The PDK used here is ASAP7 with modified .lib files: the timing, capacitance and power values were changed, while the .lef, .gds and wire RC files are unchanged. All results below are for the modified .lib, and differ from what the original PDK gives.

## src/rtl/pcie_tl_cpl_unpacker.sv

```systemverilog
// Completion unpacker: pops completion headers and 64-bit payload words from the
// RX completion FIFOs, resolves the tag to its AXI ID and emits AXI4 R beats.
//
// state  | meaning
// IDLE   | waiting for a completion header; pops it and latches its fields
// LOOKUP | tag table answers; latch AXI ID / burst-last and size the completion
// DATA   | forward payload words as OKAY beats straight from the FWFT head
// ERR    | non-SC completion: synthesize zero-data SLVERR beats, no payload pops

package PCIE_PKG;
  typedef struct packed {
    logic [9:0]  tag;
    logic [9:0]  length;
    logic [11:0] byte_count;
    logic [2:0]  cpl_status;
  } tlp_cpl_hdr_t;
endpackage

module pcie_tl_cpl_unpacker
  import PCIE_PKG::*;
#(
  parameter int AXI_ID_WIDTH     = 4,
  parameter int AXI_DATA_WIDTH   = 64,
  parameter int MAX_PAYLOAD_SIZE = 128
) (
  input  logic                      clk,
  input  logic                      rst,
  input  logic                      cpl_hdr_empty_i,
  input  tlp_cpl_hdr_t              cpl_hdr_i,
  output logic                      cpl_hdr_rden_o,
  input  logic                      pld_empty_i,
  input  logic [AXI_DATA_WIDTH-1:0] pld_data_i,
  output logic                      pld_rden_o,
  output logic [9:0]                tag_rd_tag_o,
  input  logic [AXI_ID_WIDTH-1:0]   tag_rd_id_i,
  input  logic                      tag_rd_last_i,
  output logic                      tag_release_o,
  output logic                      rvalid_o,
  input  logic                      rready_i,
  output logic [AXI_ID_WIDTH-1:0]   rid_o,
  output logic [AXI_DATA_WIDTH-1:0] rdata_o,
  output logic [1:0]                rresp_o,
  output logic                      rlast_o,
  output logic [15:0]               cpl_err_cnt_o
);

  localparam int MAX_PAYLOAD_DW = MAX_PAYLOAD_SIZE / 4;
  localparam int MAX_BEATS      = MAX_PAYLOAD_DW / 2;

  typedef enum logic [1:0] {
    S_IDLE   = 2'd0,
    S_LOOKUP = 2'd1,
    S_DATA   = 2'd2,
    S_ERR    = 2'd3
  } state_t;

  state_t                    r_state;
  state_t                    w_next;
  logic [9:0]                r_tag;
  logic [9:0]                r_length;
  logic [11:0]               r_byte_count;
  logic [2:0]                r_status;
  logic [AXI_ID_WIDTH-1:0]   r_id;
  logic                      r_last;
  logic                      r_final;
  logic [5:0]                r_beats;
  logic                      r_tag_release;
  logic [15:0]               r_err_cnt;

  logic [12:0]               w_len13;
  logic [12:0]               w_bc13;
  logic [12:0]               w_data_beats13;
  logic [12:0]               w_err_beats13;
  logic                      w_final;

  // Byte-count math is done 13 bits wide so length<<2 and byte_count+7 never wrap.
  assign w_len13        = {3'b000, r_length};
  assign w_bc13         = {1'b0, r_byte_count};
  assign w_data_beats13 = (w_len13 + 13'd1) >> 1;
  assign w_err_beats13  = (w_bc13 + 13'd7) >> 3;
  assign w_final        = (w_bc13 == (w_len13 << 2));

  // An error completion may report the byte count of the whole remaining request,
  // so the synthesized beat count is clamped to what one MPS completion can carry.
  function automatic logic [5:0] clamp_beats(input logic [12:0] beats);
    if (beats == 13'd0) begin
      return 6'd1;
    end else if (beats > 13'(MAX_BEATS)) begin
      return 6'(MAX_BEATS);
    end else begin
      return beats[5:0];
    end
  endfunction

  assign tag_rd_tag_o  = r_tag;
  assign tag_release_o = r_tag_release;
  assign cpl_err_cnt_o = r_err_cnt;

  // State register.
  always_ff @(posedge clk or posedge rst) begin
    if (rst) begin
      r_state <= S_IDLE;
    end else begin
      r_state <= w_next;
    end
  end

  // Next-state and R-channel decode; rvalid/rdata pass the FWFT head through in DATA.
  always_comb begin
    w_next         = r_state;
    cpl_hdr_rden_o = 1'b0;
    pld_rden_o     = 1'b0;
    rvalid_o       = 1'b0;
    rid_o          = '0;
    rdata_o        = '0;
    rresp_o        = 2'b00;
    rlast_o        = 1'b0;
    case (r_state)
      S_IDLE: begin
        if (!cpl_hdr_empty_i) begin
          cpl_hdr_rden_o = 1'b1;
          w_next         = S_LOOKUP;
        end
      end
      S_LOOKUP: begin
        w_next = (r_status == 3'b000) ? S_DATA : S_ERR;
      end
      S_DATA: begin
        rvalid_o = !pld_empty_i;
        rdata_o  = pld_data_i;
        rid_o    = r_id;
        rlast_o  = (r_beats == 6'd1) && r_final && r_last;
        if (!pld_empty_i && rready_i) begin
          pld_rden_o = 1'b1;
          if (r_beats == 6'd1) begin
            w_next = S_IDLE;
          end
        end
      end
      S_ERR: begin
        rvalid_o = 1'b1;
        rresp_o  = 2'b10;
        rid_o    = r_id;
        rlast_o  = (r_beats == 6'd1) && r_last;
        if (rready_i && (r_beats == 6'd1)) begin
          w_next = S_IDLE;
        end
      end
      default: w_next = S_IDLE;
    endcase
  end

  // Completion context: header fields, lookup result, beat countdown, release and error count.
  always_ff @(posedge clk or posedge rst) begin
    if (rst) begin
      r_tag         <= '0;
      r_length      <= '0;
      r_byte_count  <= '0;
      r_status      <= '0;
      r_id          <= '0;
      r_last        <= 1'b0;
      r_final       <= 1'b0;
      r_beats       <= '0;
      r_tag_release <= 1'b0;
      r_err_cnt     <= '0;
    end else begin
      r_tag_release <= 1'b0;
      case (r_state)
        S_IDLE: begin
          if (cpl_hdr_rden_o) begin
            r_tag        <= cpl_hdr_i.tag;
            r_length     <= cpl_hdr_i.length;
            r_byte_count <= cpl_hdr_i.byte_count;
            r_status     <= cpl_hdr_i.cpl_status;
          end
        end
        S_LOOKUP: begin
          r_id    <= tag_rd_id_i;
          r_last  <= tag_rd_last_i;
          r_final <= w_final;
          r_beats <= (r_status == 3'b000) ? clamp_beats(w_data_beats13)
                                          : clamp_beats(w_err_beats13);
        end
        S_DATA: begin
          if (pld_rden_o) begin
            r_beats <= r_beats - 6'd1;
            if ((r_beats == 6'd1) && r_final) begin
              r_tag_release <= 1'b1;
            end
          end
        end
        S_ERR: begin
          if (rready_i) begin
            r_beats <= r_beats - 6'd1;
            if (r_beats == 6'd1) begin
              r_tag_release <= 1'b1;
              if (r_err_cnt != 16'hFFFF) begin
                r_err_cnt <= r_err_cnt + 16'd1;
              end
            end
          end
        end
        default: ;
      endcase
    end
  end

endmodule
```

## config.mk

```make
export PLATFORM = asap7
export DESIGN_NAME = pcie_tl_cpl_unpacker
export DESIGN_NICKNAME = d
export VERILOG_FILES = /design/src/rtl/pcie_tl_cpl_unpacker.sv
export SDC_FILE = /design/constraint.sdc
export NUM_CORES = 1
export LEC_CHECK = 0
export BUFFER_PORTS_ARGS = -buffer_cell BUFx4_ASAP7_75t_R
export CAP_MARGIN = 20
export CORE_MARGIN = 2
export CORE_UTILIZATION = 40
export CORNER = TC
export DETAILED_ROUTE_END_ITERATION = 10
export PLACE_DENSITY = 0.69
export SETUP_SLACK_MARGIN = 20.0
export SLEW_MARGIN = 20
export SYNTH_ARGS = -nofsm -noshare
export SYNTH_HDL_FRONTEND = slang
export SYNTH_SLANG_ARGS = --single-unit
export TC_NLDM_LIB_FILES = /design/modified/asap7sc7p5t_AO_RVT_TT_nldm_211120.lib /design/modified/asap7sc7p5t_INVBUF_RVT_TT_nldm_220122.lib /design/modified/asap7sc7p5t_OA_RVT_TT_nldm_211120.lib /design/modified/asap7sc7p5t_SIMPLE_RVT_TT_nldm_211120.lib /design/modified/asap7sc7p5t_SEQ_RVT_TT_nldm_220123.lib
```

## constraint.sdc

```tcl
# times in ps, capacitances in fF
create_clock -name clk -period 420 [get_ports clk]
set_clock_uncertainty 5 [all_clocks]
set_input_delay 84 -clock clk [delete_from_list [all_inputs] [get_ports clk]]
set_output_delay 84 -clock clk [all_outputs]
set_load 2 [all_outputs]
```

## asap7_excerpts/config.mk

```make
# From asap7/config.mk (excerpt)
# A value set with ?= is a default, which the design's own settings replace.
export DONT_USE_CELLS          = *x1p*_ASAP7* *xp*_ASAP7*
export DONT_USE_CELLS          += SDF* ICG*
export PLACE_DENSITY ?= 0.60
export MIN_ROUTING_LAYER       ?= M2
export MIN_CLK_ROUTING_LAYER   ?= M4
export MAX_ROUTING_LAYER       ?= M7
```

## asap7_excerpts/tech.lef

```lef
# From asap7/lef/asap7_tech_1x_201209.lef (excerpt)
LAYER M1
  TYPE ROUTING ;
  DIRECTION VERTICAL ;
  PITCH 0.036 ;
  WIDTH 0.018 ;
END M1
LAYER M2
  TYPE ROUTING ;
  DIRECTION HORIZONTAL ;
  WIDTH 0.018 ;
  PITCH 0.045 0.036 ;
END M2
LAYER M3
  TYPE ROUTING ;
  DIRECTION VERTICAL ;
  PITCH 0.036 ;
  WIDTH 0.018 ;
END M3
LAYER M4
  TYPE ROUTING ;
  DIRECTION HORIZONTAL ;
  PITCH 0.048 ;
  WIDTH 0.024 ;
END M4
LAYER M5
  TYPE ROUTING ;
  DIRECTION VERTICAL ;
  PITCH 0.048 ;
  WIDTH 0.024 ;
END M5
LAYER M6
  TYPE ROUTING ;
  DIRECTION HORIZONTAL ;
  PITCH 0.064 ;
  WIDTH 0.032 ;
END M6
LAYER M7
  TYPE ROUTING ;
  DIRECTION VERTICAL ;
  PITCH 0.064 ;
  WIDTH 0.032 ;
  TYPE ROUTING ;
  DIRECTION VERTICAL ;
END M7
# From asap7/lef/asap7sc7p5t_28_R_1x_220121a.lef (excerpt)
SITE asap7sc7p5t
  CLASS CORE ;
  SIZE 0.054 BY 0.270 ;
END asap7sc7p5t
```

## asap7_excerpts/setRC.tcl

```tcl
# From asap7/setRC.tcl (excerpt)
# Resistance in kohm and capacitance in fF, per um of wire. Final timing uses extracted values instead.
set_layer_rc -layer M2 -resistance 4.62311E-02 -capacitance 1.84542E-01
set_layer_rc -layer M3 -resistance 3.63251E-02 -capacitance 1.53955E-01
set_layer_rc -layer M4 -resistance 2.03083E-02 -capacitance 1.89434E-01
set_layer_rc -layer M5 -resistance 1.93005E-02 -capacitance 1.71593E-01
set_layer_rc -layer M6 -resistance 1.18619E-02 -capacitance 1.76146E-01
set_layer_rc -layer M7 -resistance 1.25311E-02 -capacitance 1.47030E-01
set_wire_rc -signal -resistance 3.23151E-02 -capacitance 1.73323E-01
set_wire_rc -clock -resistance 5.13971E-02 -capacitance 1.44549E-01
```

## asap7_excerpts/modified/cells.lib

```liberty
/* Modified .lib (not the original ASAP7 values) */
/* An excerpt, not the whole library; the values are the modified ones that the flow read. It holds,
   for a selection of cell families, the type with the most instances after synthesis of run 1. It
   also covers part of the worst setup path after synthesis of run 1. Delay tables are given for
   some arcs of that path, cut to the rows and columns near its slews and loads. Of an arc's
   conditions, only those that set its delay on the path are kept. Further tables are examples, with
   their first few index points only. Units and nominal conditions, the same in each file, are given
   once. Other cells, attributes and tables are omitted. */
/* /design/modified/asap7sc7p5t_AO_RVT_TT_nldm_211120.lib (modified) */
library (asap7sc7p5t_AO_RVT_TT_nldm_211120) {
  delay_model : table_lookup;
  capacitive_load_unit (1,ff);
  leakage_power_unit : "1pW";
  time_unit : "1ps";
  voltage_unit : "1V";
  input_threshold_pct_fall : 50;
  input_threshold_pct_rise : 50;
  nom_voltage : 0.7;
  output_threshold_pct_fall : 50;
  output_threshold_pct_rise : 50;
  slew_lower_threshold_pct_fall : 10;
  slew_lower_threshold_pct_rise : 10;
  slew_upper_threshold_pct_fall : 90;
  slew_upper_threshold_pct_rise : 90;
  lu_table_template (delay_template_7x7_x1) {
    variable_1 : input_net_transition;
    variable_2 : total_output_net_capacitance;
  }
  cell (AO21x1_ASAP7_75t_R) {
    area : 0.08748;
    leakage_power () {
      value : 88.5731;
    }
    pin (Y) {
      direction : output;
      function : "(A1 * A2) + (B)";
      max_capacitance : 46.08;
      timing () {
        related_pin : "A1";
        timing_sense : positive_unate;
        timing_type : combinational;
        cell_rise (delay_template_7x7_x1) {
          index_1 ("5, 10, 20");
          index_2 ("0.72, 1.44, 2.88");
          values ( \
            "17.8382, 21.3394, 27.7014", \
            "19.0235, 22.523, 28.8792", \
            "21.2007, 24.7039, 31.0731" \
          );
        }
      }
    }
    pin (A1) {
      direction : input;
      capacitance : 0.67835;
    }
    pin (A2) {
      direction : input;
      capacitance : 0.695424;
    }
    pin (B) {
      direction : input;
      capacitance : 0.696299;
    }
  }
}
/* /design/modified/asap7sc7p5t_INVBUF_RVT_TT_nldm_220122.lib (modified) */
library (asap7sc7p5t_INVBUF_RVT_TT_nldm_211120) {
  lu_table_template (delay_template_7x7_x1) {
    variable_1 : input_net_transition;
    variable_2 : total_output_net_capacitance;
  }
  cell (BUFx2_ASAP7_75t_R) {
    area : 0.0729;
    leakage_power () {
      value : 110.505;
    }
    pin (Y) {
      direction : output;
      function : "A";
      max_capacitance : 92.16;
    }
    pin (A) {
      direction : input;
      capacitance : 0.635792;
    }
  }
  cell (BUFx6f_ASAP7_75t_R) {
    area : 0.1458;
    pin (Y) {
      direction : output;
      function : "A";
      max_capacitance : 184.32;
      timing () {
        related_pin : "A";
        timing_sense : positive_unate;
        timing_type : combinational;
        cell_rise (delay_template_7x7_x1) {
          index_1 ("40, 80, 160");
          index_2 ("5.76, 11.52, 23.04");
          values ( \
            "35.8917, 41.5512, 52.0838", \
            "45.0174, 50.7754, 61.3215", \
            "57.1584, 63.2095, 73.7908" \
          );
        }
      }
    }
    pin (A) {
      direction : input;
      capacitance : 1.43142;
    }
  }
  cell (INVx1_ASAP7_75t_R) {
    area : 0.04374;
    leakage_power () {
      value : 38.8807;
    }
    pin (Y) {
      direction : output;
      function : "!A";
      max_capacitance : 46.08;
      timing () {
        related_pin : "A";
        timing_sense : negative_unate;
        timing_type : combinational;
        cell_rise (delay_template_7x7_x1) {
          index_1 ("5, 10, 20");
          index_2 ("0.72, 1.44, 2.88");
          values ( \
            "6.63086, 9.4476, 14.9525", \
            "8.35139, 11.1513, 16.6204", \
            "11.1295, 14.6579, 20.318" \
          );
        }
      }
    }
    pin (A) {
      direction : input;
      capacitance : 0.632327;
    }
  }
}
/* /design/modified/asap7sc7p5t_OA_RVT_TT_nldm_211120.lib (modified) */
library (asap7sc7p5t_OA_RVT_TT_nldm_211120) {
  lu_table_template (delay_template_7x7_x1) {
    variable_1 : input_net_transition;
    variable_2 : total_output_net_capacitance;
  }
  power_lut_template (power_template_7x7_x1) {
    variable_1 : input_transition_time;
    variable_2 : total_output_net_capacitance;
  }
  cell (OA21x2_ASAP7_75t_R) {
    area : 0.10206;
    leakage_power () {
      value : 115.584;
    }
    pin (Y) {
      direction : output;
      function : "(A1 * B) + (A2 * B)";
      max_capacitance : 92.16;
      internal_power () {
        related_pin : "B";
        when : "(!A1 * A2)";
        rise_power (power_template_7x7_x1) {
          index_1 ("5, 10");
          index_2 ("1.44, 2.88");
          values ( \
            "0.113277, 0.118751", \
            "0.110862, 0.116171" \
          );
        }
      }
    }
    pin (A1) {
      direction : input;
      capacitance : 0.73773;
    }
    pin (A2) {
      direction : input;
      capacitance : 0.777905;
    }
    pin (B) {
      direction : input;
      capacitance : 0.76163;
    }
  }
  cell (OAI21x1_ASAP7_75t_R) {
    area : 0.11664;
    pin (Y) {
      direction : output;
      function : "(!A1 * !A2) + (!B)";
      max_capacitance : 46.08;
      timing () {
        related_pin : "A1";
        timing_sense : negative_unate;
        timing_type : combinational;
        cell_rise (delay_template_7x7_x1) {
          index_1 ("20, 40, 80");
          index_2 ("2.88, 5.76");
          values ( \
            "27.2944, 40.1021", \
            "34.8358, 47.9579", \
            "45.9487, 62.6037" \
          );
        }
      }
    }
    pin (A1) {
      direction : input;
      capacitance : 1.47949;
    }
    pin (A2) {
      direction : input;
      capacitance : 1.26682;
    }
    pin (B) {
      direction : input;
      capacitance : 1.66342;
    }
  }
}
/* /design/modified/asap7sc7p5t_SIMPLE_RVT_TT_nldm_211120.lib (modified) */
library (asap7sc7p5t_SIMPLE_RVT_TT_nldm_211120) {
  lu_table_template (delay_template_7x7_x1) {
    variable_1 : input_net_transition;
    variable_2 : total_output_net_capacitance;
  }
  power_lut_template (power_template_7x7_x1) {
    variable_1 : input_transition_time;
    variable_2 : total_output_net_capacitance;
  }
  cell (AND3x1_ASAP7_75t_R) {
    area : 0.08748;
    leakage_power () {
      value : 70.532;
    }
    pin (Y) {
      direction : output;
      function : "(A * B * C)";
      max_capacitance : 46.08;
      timing () {
        related_pin : "A";
        timing_sense : positive_unate;
        timing_type : combinational;
        cell_rise (delay_template_7x7_x1) {
          index_1 ("5, 10, 20");
          index_2 ("0.72, 1.44, 2.88");
          values ( \
            "19.9319, 23.3739, 29.2603", \
            "21.1111, 24.5961, 30.4149", \
            "23.7192, 27.1041, 32.9802" \
          );
        }
      }
      internal_power () {
        related_pin : "C";
        rise_power (power_template_7x7_x1) {
          index_1 ("5, 10");
          index_2 ("0.72, 1.44");
          values ( \
            "0.0653819, 0.0682339", \
            "0.0632318, 0.0659532" \
          );
        }
      }
    }
    pin (A) {
      direction : input;
      capacitance : 0.631038;
    }
    pin (B) {
      direction : input;
      capacitance : 0.591726;
    }
    pin (C) {
      direction : input;
      capacitance : 0.59095;
    }
  }
  cell (NAND2x1_ASAP7_75t_R) {
    area : 0.08748;
    leakage_power () {
      value : 49.2672;
    }
    pin (Y) {
      direction : output;
      function : "(!A) + (!B)";
      max_capacitance : 46.08;
      timing () {
        related_pin : "A";
        timing_sense : negative_unate;
        timing_type : combinational;
        cell_rise (delay_template_7x7_x1) {
          index_1 ("5, 10");
          index_2 ("0.72, 1.44, 2.88");
          values ( \
            "16.9147, 21.7463, 31.1702", \
            "19.7108, 24.701, 34.0934" \
          );
        }
      }
    }
    pin (A) {
      direction : input;
      capacitance : 1.35655;
    }
    pin (B) {
      direction : input;
      capacitance : 1.35675;
    }
  }
  cell (NOR2x1_ASAP7_75t_R) {
    area : 0.08748;
    leakage_power () {
      value : 59.9058;
    }
    pin (Y) {
      direction : output;
      function : "(!A * !B)";
      max_capacitance : 46.08;
      timing () {
        related_pin : "A";
        timing_sense : negative_unate;
        timing_type : combinational;
        cell_rise (delay_template_7x7_x1) {
          index_1 ("5, 10, 20");
          index_2 ("0.72, 1.44");
          values ( \
            "13.9592, 18.179", \
            "16.2207, 20.4739", \
            "19.8113, 24.544" \
          );
        }
      }
    }
    pin (A) {
      direction : input;
      capacitance : 1.09148;
    }
    pin (B) {
      direction : input;
      capacitance : 1.10873;
    }
  }
  cell (OR2x2_ASAP7_75t_R) {
    area : 0.08748;
    leakage_power () {
      value : 93.1153;
    }
    pin (Y) {
      direction : output;
      function : "(A) + (B)";
      max_capacitance : 92.16;
    }
    pin (A) {
      direction : input;
      capacitance : 0.597926;
    }
    pin (B) {
      direction : input;
      capacitance : 0.614502;
    }
  }
  cell (OR5x2_ASAP7_75t_R) {
    area : 0.13122;
    pin (Y) {
      direction : output;
      function : "(A) + (B) + (C) + (D) + (E)";
      max_capacitance : 92.16;
      timing () {
        related_pin : "B";
        timing_sense : positive_unate;
        timing_type : combinational;
        cell_fall (delay_template_7x7_x1) {
          index_1 ("20, 40, 80");
          index_2 ("2.88, 5.76");
          values ( \
            "63.6792, 72.4671", \
            "68.3909, 77.1866", \
            "78.0254, 86.9641" \
          );
        }
      }
    }
    pin (A) {
      direction : input;
      capacitance : 0.610184;
    }
    pin (B) {
      direction : input;
      capacitance : 0.553984;
    }
    pin (C) {
      direction : input;
      capacitance : 0.551808;
    }
    pin (D) {
      direction : input;
      capacitance : 0.553599;
    }
    pin (E) {
      direction : input;
      capacitance : 0.597308;
    }
  }
  cell (TIEHIx1_ASAP7_75t_R) {
    area : 0.04374;
    leakage_power () {
      value : 0.534868;
    }
    pin (H) {
      direction : output;
      function : "1";
    }
  }
  cell (XNOR2x1_ASAP7_75t_R) {
    area : 0.17496;
    pin (Y) {
      direction : output;
      function : "(A * B) + (!A * !B)";
      max_capacitance : 46.08;
      timing () {
        related_pin : "B";
        timing_sense : positive_unate;
        timing_type : combinational;
        when : "A";
        cell_rise (delay_template_7x7_x1) {
          index_1 ("5, 10, 20");
          index_2 ("0.72, 1.44");
          values ( \
            "21.8834, 24.2334", \
            "23.1774, 25.5256", \
            "25.7965, 28.089" \
          );
        }
      }
    }
    pin (A) {
      direction : input;
      capacitance : 1.80828;
    }
    pin (B) {
      direction : input;
      capacitance : 1.80446;
    }
  }
  cell (XNOR2x2_ASAP7_75t_R) {
    area : 0.16038;
    leakage_power () {
      value : 139.557;
    }
    pin (Y) {
      direction : output;
      function : "(A * B) + (!A * !B)";
      max_capacitance : 92.16;
    }
    pin (A) {
      direction : input;
      capacitance : 1.15746;
    }
    pin (B) {
      direction : input;
      capacitance : 1.11901;
    }
  }
}
/* /design/modified/asap7sc7p5t_SEQ_RVT_TT_nldm_220123.lib (modified) */
library (asap7sc7p5t_SEQ_RVT_TT_nldm_220123) {
  lu_table_template (delay_template_7x7) {
    variable_1 : input_net_transition;
    variable_2 : total_output_net_capacitance;
  }
  power_lut_template (passive_power_template_7x1) {
    variable_1 : input_transition_time;
  }
  cell (DFFASRHQNx1_ASAP7_75t_R) {
    area : 0.37908;
    leakage_power () {
      value : 170.247;
    }
    pin (QN) {
      direction : output;
      function : "IQN";
      max_capacitance : 46.08;
      timing () {
        related_pin : "CLK";
        timing_sense : non_unate;
        timing_type : rising_edge;
        cell_fall (delay_template_7x7) {
          index_1 ("5, 10");
          index_2 ("2.88, 5.76");
          values ( \
            "58.478, 70.1614", \
            "59.9825, 71.6658" \
          );
        }
      }
    }
    pin (CLK) {
      direction : input;
      capacitance : 0.569366;
      internal_power () {
        when : "(!D * !RESETN * !SETN * !QN)";
        rise_power (passive_power_template_7x1) {
          index_1 ("5, 10, 20");
          values ( \
            "0.210941, 0.208645, 0.20479" \
          );
        }
      }
    }
    pin (D) {
      direction : input;
      capacitance : 0.690865;
    }
    pin (RESETN) {
      direction : input;
      capacitance : 0.909942;
    }
    pin (SETN) {
      direction : input;
      capacitance : 1.32772;
    }
    ff (IQN,IQNN) {
      clear : "!SETN";
      clocked_on : "CLK";
      next_state : "!D";
      preset : "!RESETN";
    }
  }
}
```

The following results are with the modified .lib, not the original.
### Cells and area after synthesis of run 1, for the excerpt's cell types

Cells by type
* AND3x1: number 71, area of all instances 6.211 sq um
* DFFASRHQNx1: number 66, area of all instances 25.019 sq um
* OA21x2: number 46, area of all instances 4.695 sq um
* NAND2x1: number 36, area of all instances 3.149 sq um
* INVx1: number 36, area of all instances 1.575 sq um
* BUFx2: number 25, area of all instances 1.822 sq um
* XNOR2x2: number 16, area of all instances 2.566 sq um
* OR2x2: number 12, area of all instances 1.050 sq um
* OAI21x1: number 11, area of all instances 1.283 sq um
* AO21x1: number 10, area of all instances 0.875 sq um
* XNOR2x1: number 6, area of all instances 1.050 sq um
* NOR2x1: number 6, area of all instances 0.525 sq um
* OR5x2: number 3, area of all instances 0.394 sq um
* BUFx6f: number 2, area of all instances 0.292 sq um
* TIEHIx1: number 1, area of all instances 0.044 sq um
* other types (20): number 71, area of all instances 8.004 sq um
* all cells: number 418, area of all instances 58.553 sq um

### Worst setup path after synthesis of run 1, arc by arc

OpenSTA, ideal clock, no wires.

* kind: register to register
* launch clock arrival: 0.0 ps

Arcs
* DFFASRHQNx1: pins CLK->QN, edges rise->fall, slew at the input 0.0 ps, fanout 6, output load 4.70 fF, arc delay 64.4 ps, output arrival 64.4 ps
* OR5x2: pins B->Y, edges fall->fall, slew at the input 43.3 ps, fanout 5, output load 4.10 fF, arc delay 72.9 ps, output arrival 137.3 ps
* OR3x2: pins B->Y, edges fall->fall, slew at the input 32.5 ps, fanout 6, output load 5.88 fF, arc delay 56.0 ps, output arrival 193.3 ps
* OAI21x1: pins A1->Y, edges fall->rise, slew at the input 32.0 ps, fanout 4, output load 3.25 fF, arc delay 33.5 ps, output arrival 226.7 ps
* BUFx6f: pins A->Y, edges rise->rise, slew at the input 44.8 ps, fanout 10, output load 8.91 fF, arc delay 40.1 ps, output arrival 266.8 ps
* OR3x2: pins C->Y, edges rise->rise, slew at the input 24.1 ps, fanout 2, output load 2.35 fF, arc delay 26.7 ps, output arrival 293.5 ps
* XNOR2x1: pins B->Y, edges rise->rise, slew at the input 16.0 ps, fanout 1, output load 0.69 fF, arc delay 24.7 ps, output arrival 318.2 ps

* arrival: 318.2 ps
* required time: 390.5 ps
* path slack: 72.3 ps

The following results are with the modified .lib, not the original.
==> results of run 1 <==
-- per-layer routing --
metal,GRT usage,vias up
M5,0.04110,0
M2,0.1599,2644
M1,-,1894
M4,0.04508,135
M7,0,-
M3,0.1427,351
M6,0,0
-- worst max-delay path, cell delays in order, from the launching register on --
cell	delay, ps
DFFASRHQNx1	78
INVx4	31
BUFx12f	40
AND3x1	27
BUFx4	35
-- cell usage in the layout (no fill, tap or decap), types with 3 or more instances in the layout --
cell	instances
NOR2x1	6
TIEHIx1	66
DFFASRHQNx1	66
BUFx4f	4
OR5x2	3
AND4x1	8
NAND2x1	36
INVx1	35
OAI21x1	11
XNOR2x2	16
AO21x1	10
OR3x1	9
BUFx4	215
OR3x2	5
AND5x1	3
OA211x2	9
AND3x1	71
AND2x2	9
XNOR2x1	6
BUFx12f	3
OR2x2	12
OR4x2	4
OA21x2	46
BUFx3	14
BUFx6f	4
XOR2x2	7
-- kinds of logic (layout without fill, tap and decap cells) --
kind of cell,after synthesis,count (layout),synth area share
simple gates,173,173,0.2754
flops,66,66,0.4273
buf+inv,68,281,0.07097
other cells,2,67,0.001494
xor+xnor,29,29,0.08093
compound gates,80,80,0.1439
-- synthesized netlist by cell type (all sizes together) (10+ instances only) --
master / instances
NAND2: 36
XNOR2: 22
DFFASRHQN: 66
OR3: 14
OR2: 12
OA21: 46
OAI21: 11
INV: 36
BUF: 32
AO21: 10
AND3: 71
-- sequential cells by signal, indices dropped and copies added (netlist names) --
register / flops
cpl_err_cnt_o: 16
r_beats: 6
r_byte_count: 12
r_final: 1
r_id: 4
r_last: 1
r_length: 10
r_state: 2
r_status: 3
tag_rd_tag_o: 10
tag_release_o: 1
-- power by group through the flow --
stage	combinational, mW	clock [mW]	sequential [mW]
final	0.556	0.118	0.305
after global routing	0.585	0.127	0.310
after CTS	0.542	0.121	0.307
after detailed placement	0.532	0	0.313
after global placement	0.528	0	0.312
after floorplan	0.397	0	0.287
-- area by class of cell --
class / count / area share
inverters: 36 / 0.01869
flip-flops and latches: 66 / 0.2863
clock inverters: 3 / 0.002169
clock buffers: 11 / 0.01685
repair buffers: 231 / 0.2779
multi-input cells: 282 / 0.3352
well taps: 88 / 0.02936
tie cells: 67 / 0.03353
-- worst max path at each step --
stage,slack [ps],to,startpoint
finish,26,rdata_o[56],r_state[1]
global route,12,rdata_o[8],r_state[1]
CTS,15,pld_rden_o,r_state[1]
detailed placement,39,cpl_err_cnt_o[4],cpl_err_cnt_o[0]
global placement,45,cpl_err_cnt_o[4],cpl_err_cnt_o[0]
floorplan,72,cpl_err_cnt_o[6],cpl_err_cnt_o[1]
-- per-stage QoR --
| stage | hold slack [ps] | worst slack, ps | area, sq um | cells | utilization |
|---|---|---|---|---|---|
| 2_1_floorplan | 52.72 | 72.33 | 61.40 | 483 | - |
| 3_3_place_gp | 55.27 | 45.30 | 83.98 | 759 | 0.5870 |
| 3_5_place_dp | 56.89 | 38.54 | 83.98 | 759 | 0.5870 |
| 4_1_cts | 26.33 | 14.61 | 86.11 | 775 | 0.6019 |
| 5_1_grt | 22.19 | 12.24 | 87.39 | 784 | 0.6109 |
| 6_report | 29.26 | 25.56 | 87.39 | 784 | 0.6109 |
-- what timing repair did --
action,CTS,global route
setup buffers,2,7
gates cloned,0,2
setup endpoints to repair,67,67
gates resized for setup,7,12
hold buffers,0,0
==> impl_metrics.env, run 1 <==
export IMPL_drive_above_1_share=0.5172
export IMPL_cts_tree="done"
export IMPL_drv_cap=0
export IMPL_arrival_ps=305
export IMPL_die_h_um=16.10
export IMPL_power_leakage_nw=54.84
export IMPL_power_mw=0.9788
export IMPL_viasPerCell=6.408
export IMPL_io_buffers=208
export IMPL_dp_hpwl_um=1412
export IMPL_async_flop_share=1.000
export IMPL_hp_class="in2async"
export IMPL_switching_share=0.4694
export IMPL_relSlewSlack=0.4754
export IMPL_synth_seq_cells=66
export IMPL_top_layer_used="M5"
export IMPL_power_frac_comb=0.568
export IMPL_clock_sinks=66
export IMPL_clockBufferDepth=2
export IMPL_worst_slew_pin_slew_ps=167.9
export IMPL_route_vias_total=5024
export IMPL_clk_pin_slew_ps=32
export IMPL_ys_seq_area_frac=0.4273
export IMPL_syn_area_sq_um=58.55
export IMPL_outcome="finished clean"
export IMPL_cts_made_buffers=9
export IMPL_finalWeightedCongestion=0.5558
export IMPL_timing_fmax_ghz=2.535
export IMPL_grt_max_degree=66
export IMPL_reg2reg_to="cpl_err_cnt_o[12]"
export IMPL_setup_tns_ps=0
export IMPL_syn_avg_cell_area_sq_um=0.1401
export IMPL_hold_violations=0
export IMPL_synth_cells=418
export IMPL_grt_usage=0.07859
export IMPL_area_growth_pct=49.25
export IMPL_initial_utilization=0.4093
export IMPL_ff2ff_setup_slack_ps=33
export IMPL_synth_ff_type="DFFASRHQNx1"
export IMPL_reg2reg_depth=5
export IMPL_ant_nets=0
export IMPL_core_sq_um=143.1
export IMPL_grt_first_pass_wirelength_um=2600
export IMPL_internal_power_mw=0.5192
export IMPL_required_ps=331
export IMPL_cts_max_level=3
export IMPL_ys_top_cells_by_area="DFFASRHQNx1 43%, AND3x1 11%, OA21x2 8.0%, NAND2x1 5.4%, XNOR2x2 4.4%"
export IMPL_drt_iter0_markers=160
export IMPL_first_global_vias=4544
export IMPL_regArea_sq_um=25.02
export IMPL_firstDrtPassIters=3
export IMPL_synth_distinct_cells=35
export IMPL_rsz0062_at_grt="yes"
export IMPL_power_density_nw_per_um2=11200
export IMPL_die_area_sq_um=259.1
export IMPL_die_w_um=16.10
export IMPL_crit_path_start_kind="register"
export IMPL_yosys_warnings=1
export IMPL_crit_fanout=29
export IMPL_drc_errors=0
export IMPL_clk_latency_ps=88
export IMPL_cp_end_kind="output port"
export IMPL_setup_viol=0
export IMPL_rows=44
export IMPL_timing_rr_start="cpl_err_cnt_o[0]"
export IMPL_nets=802
export IMPL_p_switching_mw=0.4595
export IMPL_nFillCells=811
export IMPL_diodes=0
export IMPL_yosys_area_top_type_share=0.4273
export IMPL_power_frac_seq=0.312
export IMPL_final_min_clock_period_ps=394.4
export IMPL_routed_wl_um=1726
export IMPL_synth_top_area_cell="DFFASRHQNx1"
export IMPL_m2_length_um=596
export IMPL_overflow=0
export IMPL_m3RoutedLength_um=757
export IMPL_multi_input_area_sq_um=29.29
export IMPL_clock_root_buffer="BUFx4"
export IMPL_wl_m4_um=215
export IMPL_path_class="reg2out"
export IMPL_pwr_share_clk=0.121
export IMPL_ir_drop_mv=2.486
export IMPL_slew_viol_final=0
export IMPL_period_share=0.9391
export IMPL_detail_route_wl_per_cell_um=2.202
export IMPL_pin_count=210
No activity file was read; power rests on OpenSTA's default activity.
==> run 2, diff against run 1 <==
--- a/config.mk
+++ b/config.mk
@@ -8,10 +8,10 @@
 export BUFFER_PORTS_ARGS = -buffer_cell BUFx4_ASAP7_75t_R
 export CAP_MARGIN = 20
 export CORE_MARGIN = 2
-export CORE_UTILIZATION = 40
+export CORE_UTILIZATION = 35
 export CORNER = TC
 export DETAILED_ROUTE_END_ITERATION = 10
-export PLACE_DENSITY = 0.69
+export PLACE_DENSITY = 0.62
 export SETUP_SLACK_MARGIN = 20.0
 export SLEW_MARGIN = 20
 export SYNTH_ARGS = -nofsm -noshare
The following results are with the modified .lib, not the original.
==> impl_metrics.env, run 2 (synthesis gave the netlist of run 1 again) <==
export IMPL_clock_root_buffer="BUFx4"
export IMPL_crit_fanout=19
export IMPL_drv_cap=0
export IMPL_routed_wl_um=1818
export IMPL_clockBufferDepth=2
export IMPL_overflow=0
export IMPL_largest_reg_flops=16
export IMPL_period_share=0.9216
export IMPL_setup_tns_ps=0
export IMPL_drc_errors=0
export IMPL_holdWs_ps=28.05
export IMPL_final_common_cell="BUFx4"
export IMPL_arrival_ps=298
export IMPL_instances_no_fill=795
export IMPL_outcome="finished clean"
export IMPL_ir_drop_mv=2.945
export IMPL_pre_cts_slack_ps=47.86
export IMPL_pin_count=210
export IMPL_die_h_um=16.93
export IMPL_setup_slack_ps=32.91
export IMPL_cts_made_buffers=9
export IMPL_grt_usage=0.07394
export IMPL_grt_max_degree=67
export IMPL_viasPerCell=6.214
export IMPL_clock_sinks=66
export IMPL_cp_num_buf_inv=3
export IMPL_core_sq_um=163.1
export IMPL_setup_viol=0
export IMPL_relSlewSlack=0.5408
export IMPL_hold_violations=0
export IMPL_finalWeightedCongestion=0.5546
export IMPL_nets=805
export IMPL_path_cells="INVx4, BUFx6f, AND3x1, BUFx4"
export IMPL_slowest_stage="DFFASRHQNx1"
export IMPL_cts_max_level=3
export IMPL_initial_utilization=0.3590
export IMPL_route_vias_total=4940
export IMPL_timing_fmax_ghz=2.583
export IMPL_max_stage_delay_ps=77
export IMPL_hp_class="in2reg"
export IMPL_cp_end_kind="output port"
export IMPL_clk_latency_ps=90
export IMPL_io_buffers=208
export IMPL_die_area_sq_um=286.8
export IMPL_first_global_vias=4609
export IMPL_cts_tree="done"
export IMPL_drive_above_1_share=0.5207
export IMPL_diodes=0
export IMPL_drt_iter0_markers=120
export IMPL_grt_first_pass_wirelength_um=2660
export IMPL_most_common_layout_cells="216 x BUFx4, 71 x AND3x1, 66 x DFFASRHQNx1, 66 x TIEHIx1, 46 x OA21x2"
export IMPL_power_mw=0.9730
export IMPL_ant_nets=0
export IMPL_firstDrtPassIters=4
export IMPL_cts_hold_buffers=0
export IMPL_path_delay_family="buffers and inverters"
export IMPL_power_density_nw_per_um2=11090
export IMPL_crit_path_start_kind="register"
export IMPL_dp_cells=766
export IMPL_rsz0062_at_grt="no"
export IMPL_dp_hpwl_um=1487
export IMPL_final_min_clock_period_ps=387.1
export IMPL_path_class="reg2out"
export IMPL_power_leakage_nw=55.09
export IMPL_detail_route_wl_per_cell_um=2.287
export IMPL_required_ps=331
export IMPL_nFillCells=871
export IMPL_slew_viol_final=0
export IMPL_rows=47
export IMPL_clk_pin_slew_ps=34
export IMPL_area_growth_pct=49.80
export IMPL_worst_slew_pin_slew_ps=146.9
export IMPL_die_w_um=16.93
-- run 2: cell count changes in the layout (fill, tap and decap cells not counted), sizes merged --
cell,before,now
INV,39,43
BUF,242,243
-- run 2: layout make-up --
class	count	area (sq um)	area share
Inverter	36	1.633	0.01862
Tap cell	94	2.741	0.03125
Clock inverter	6	0.4666	0.005319
Multi-Input combinational cell	282	29.29	0.3339
Clock buffer	10	1.035	0.01180
Sequential cell	66	25.02	0.2852
Tie cell	67	2.931	0.03341
Timing Repair Buffer	233	24.54	0.2798
Timing Repair inverter	1	0.05832	0.0006649
-- run 2: final timing paths --
check                                   from           endpoint  slack, ps  cells after the start
max                               r_state[1]        rdata_o[22]         33                      4
min reg2reg                cpl_err_cnt_o[15]  cpl_err_cnt_o[15]         56                      1
max reg2reg                       r_state[1]   cpl_err_cnt_o[4]         44                      6
min in group asynchronous                rst  cpl_err_cnt_o[12]         36                      2
min                            cpl_hdr_i[22]        r_length[7]         28                      2
max in group asynchronous                rst        r_length[1]        262                      3
-- run 2: repair_timing --
action                                  4_1_cts  5_1_grt
pin swaps                                     0        2
gates cloned                                  0        1
gates resized for setup                       6        5
setup buffers                                 3        9
endpoints found under the setup margin       67       62
hold endpoints to repair                      0        0
-- run 2: layer usage --
metal / global-route usage / up-vias / wire length, um
M1: - / 1900 / -
M2: 0.1545 / 2622 / 659
M3: 0.1349 / 336 / 757
M4: 0.04870 / 82 / 290
M5: 0.02731 / 0 / 110
M6: 0 / 0 / 0
M7: 0 / - / 0
-- run 2: power breakdown --
| group | total, mW | internal (mW) | switching (mW) |
|---|---|---|---|
| logic | 0.561 | 0.263 | 0.298 |
| clock network | 0.111 | 0.0312 | 0.0800 |
| registers | 0.301 | 0.214 | 0.0875 |
-- run 2: through the flow --
step	util	area, sq um
3_5_place_dp	0.5190	84.65
5_1_grt	0.5378	87.71
3_3_place_gp	0.5190	84.65
6_report	0.5378	87.71
4_1_cts	0.5314	86.66
2_1_floorplan	-	61.40
==> run 3, diff against run 2 <==
--- a/config.mk
+++ b/config.mk
@@ -10,6 +10,7 @@
 export CORE_MARGIN = 2
 export CORE_UTILIZATION = 35
 export CORNER = TC
+export CTS_BUF_LIST = BUFx2_ASAP7_75t_R
 export DETAILED_ROUTE_END_ITERATION = 10
 export PLACE_DENSITY = 0.62
 export SETUP_SLACK_MARGIN = 20.0
The following results are with the modified .lib, not the original.
==> impl_metrics.env, run 3 (synthesis gave the netlist of run 1 again) <==
export IMPL_timing_rr_start="r_state[1]"
export IMPL_cts_max_level=3
export IMPL_slew_viol_final=0
export IMPL_firstDrtPassIters=4
export IMPL_cp_depth=3
export IMPL_dpl_cell_area_sq_um=84.65
export IMPL_clockBufferDepth=2
export IMPL_setup_slack_ps=5.999
export IMPL_nFillCells=878
export IMPL_hp_class="in2reg"
export IMPL_pin_count=210
export IMPL_internal_power_mw=0.5034
export IMPL_clk_latency_ps=97
export IMPL_max_stage_delay_ps=77
export IMPL_clock_sinks=66
export IMPL_clk_pin_slew_ps=55
export IMPL_grt_max_degree=67
export IMPL_die_w_um=16.93
export IMPL_power_frac_seq=0.308
export IMPL_cp_end_kind="output port"
export IMPL_drt_iter0_markers=141
export IMPL_io_buffers=208
export IMPL_use_m3=0.1370
export IMPL_initial_utilization=0.3590
export IMPL_drive_above_1_share=0.5299
export IMPL_grtUsagem4=0.05103
export IMPL_worst_slew_pin_slew_ps=146.7
export IMPL_final_util=0.5413
export IMPL_period_share=0.9857
export IMPL_switching_share=0.4856
export IMPL_cts_made_buffers=9
export IMPL_largest_reg_flops=16
export IMPL_timing_fmax_ghz=2.415
export IMPL_ff2ff_setup_slack_ps=39
export IMPL_arrival_ps=325
export IMPL_cts_hold_buffers=0
export IMPL_rsz0062_at_grt="yes"
export IMPL_diodes=0
export IMPL_required_ps=331
export IMPL_viasPerCell=6.230
export IMPL_crit_fanout=66
export IMPL_endpoint="rdata_o[41]"
export IMPL_pre_cts_slack_ps=47.86
export IMPL_reg2reg_to="cpl_err_cnt_o[4]"
export IMPL_setup_viol=0
export IMPL_drv_cap=0
export IMPL_cts_tree="done"
export IMPL_die_h_um=16.93
export IMPL_design_area_sq_um=88.28
export IMPL_drc_errors=0
export IMPL_final_min_clock_period_ps=414.0
export IMPL_rows=47
export IMPL_detail_route_wl_per_cell_um=2.279
export IMPL_power_leakage_nw=55.90
export IMPL_ir_drop_mv=2.993
export IMPL_grt_first_pass_wirelength_um=2684
export IMPL_core_sq_um=163.1
export IMPL_multi_input_area_sq_um=29.58
export IMPL_die_area_sq_um=286.8
export IMPL_holdWs_ps=17.29
export IMPL_power_density_nw_per_um2=11090
export IMPL_p_switching_mw=0.4752
export IMPL_dp_hpwl_um=1487
export IMPL_area_growth_pct=50.77
export IMPL_path_delay_family="buffers and inverters"
export IMPL_pwr_share_clk=0.102
export IMPL_first_global_vias=4630
export IMPL_hold_violations=0
export IMPL_crit_path_start_kind="register"
export IMPL_power_frac_comb=0.590
export IMPL_regArea_sq_um=25.02
export IMPL_nets=806
export IMPL_final_common_cell="BUFx4"
export IMPL_cp_num_buf_inv=2
export IMPL_setup_tns_ps=0
export IMPL_ant_nets=0
export IMPL_relSlewSlack=0.5415
export IMPL_path_class="reg2out"
export IMPL_most_common_layout_cells="203 x BUFx4, 71 x AND3x1, 66 x DFFASRHQNx1, 66 x TIEHIx1, 46 x OA21x2"
export IMPL_grt_usage=0.07486
export IMPL_slowest_stage="DFFASRHQNx1"
export IMPL_path_cells="BUFx16f, AND3x1, BUFx4"
export IMPL_reg2reg_depth=6
export IMPL_outcome="finished clean"
export IMPL_overflow=0
export IMPL_route_vias_total=4959
export IMPL_finalWeightedCongestion=0.5546
export IMPL_clock_root_buffer="BUFx2"
export IMPL_routed_wl_um=1814
export IMPL_use_m2=0.1550
export IMPL_top_usage_layer="M2"
export IMPL_crit_start="r_state[0]"
==> run 3: stage by stage <==
step,total power [mW],std cells
4_1_cts,0.9708,793
3_5_place_dp,0.8506,766
5_1_grt,1.024,796
3_3_place_gp,0.8470,766
2_1_floorplan,0.6837,483
6_report,0.9787,796
==> run 3: cell type report <==
class	instances	area share
repair buffers	234	0.2846
multi-input cells	282	0.3351
clock buffers	9	0.007432
well taps	94	0.03105
inverters	36	0.01866
tie cells	67	0.03320
repair inverters	1	0.0006606
clock inverters	7	0.005945
flip-flops and latches	66	0.2834
==> run 3: worst min path at each step <==
stage                         to         startpoint  cells past startpoint  slack (ps)
6_report             r_length[7]      cpl_hdr_i[22]                      2          17
4_1_cts              r_length[9]      cpl_hdr_i[24]                      2          12
2_1_floorplan  cpl_err_cnt_o[15]  cpl_err_cnt_o[15]                      1          53
5_1_grt          r_byte_count[8]      cpl_hdr_i[11]                      2           6
3_3_place_gp   cpl_err_cnt_o[15]  cpl_err_cnt_o[15]                      1          57
3_5_place_dp   cpl_err_cnt_o[15]  cpl_err_cnt_o[15]                      1          57
==> run 3: metal layers <==
metal | routed length [um] | share of wire | up-vias
M1 | - | - | 1902
M2 | 642 | 0.35 | 2620
M3 | 763 | 0.42 | 356
M4 | 301 | 0.17 | 81
M5 | 107 | 0.059 | 0
M6 | 0 | 0 | 0
M7 | 0 | 0 | -
==> run 3: timing repair <==
action / in CTS / in global routing
resized for setup: 14 / 15
pin swaps: 1 / 1
setup endpoints to repair: 67 / 71
gates cloned: 0 / 1
setup buffers: 11 / 2
==> run 3: power by group through the flow <==
stage	sequential, mW	combinational (mW)	clock (mW)
floorplan	0.287	0.397	0
global placement	0.310	0.537	0
detailed placement	0.311	0.540	0
CTS	0.299	0.570	0.102
global route	0.308	0.607	0.109
finish	0.301	0.578	0.0997
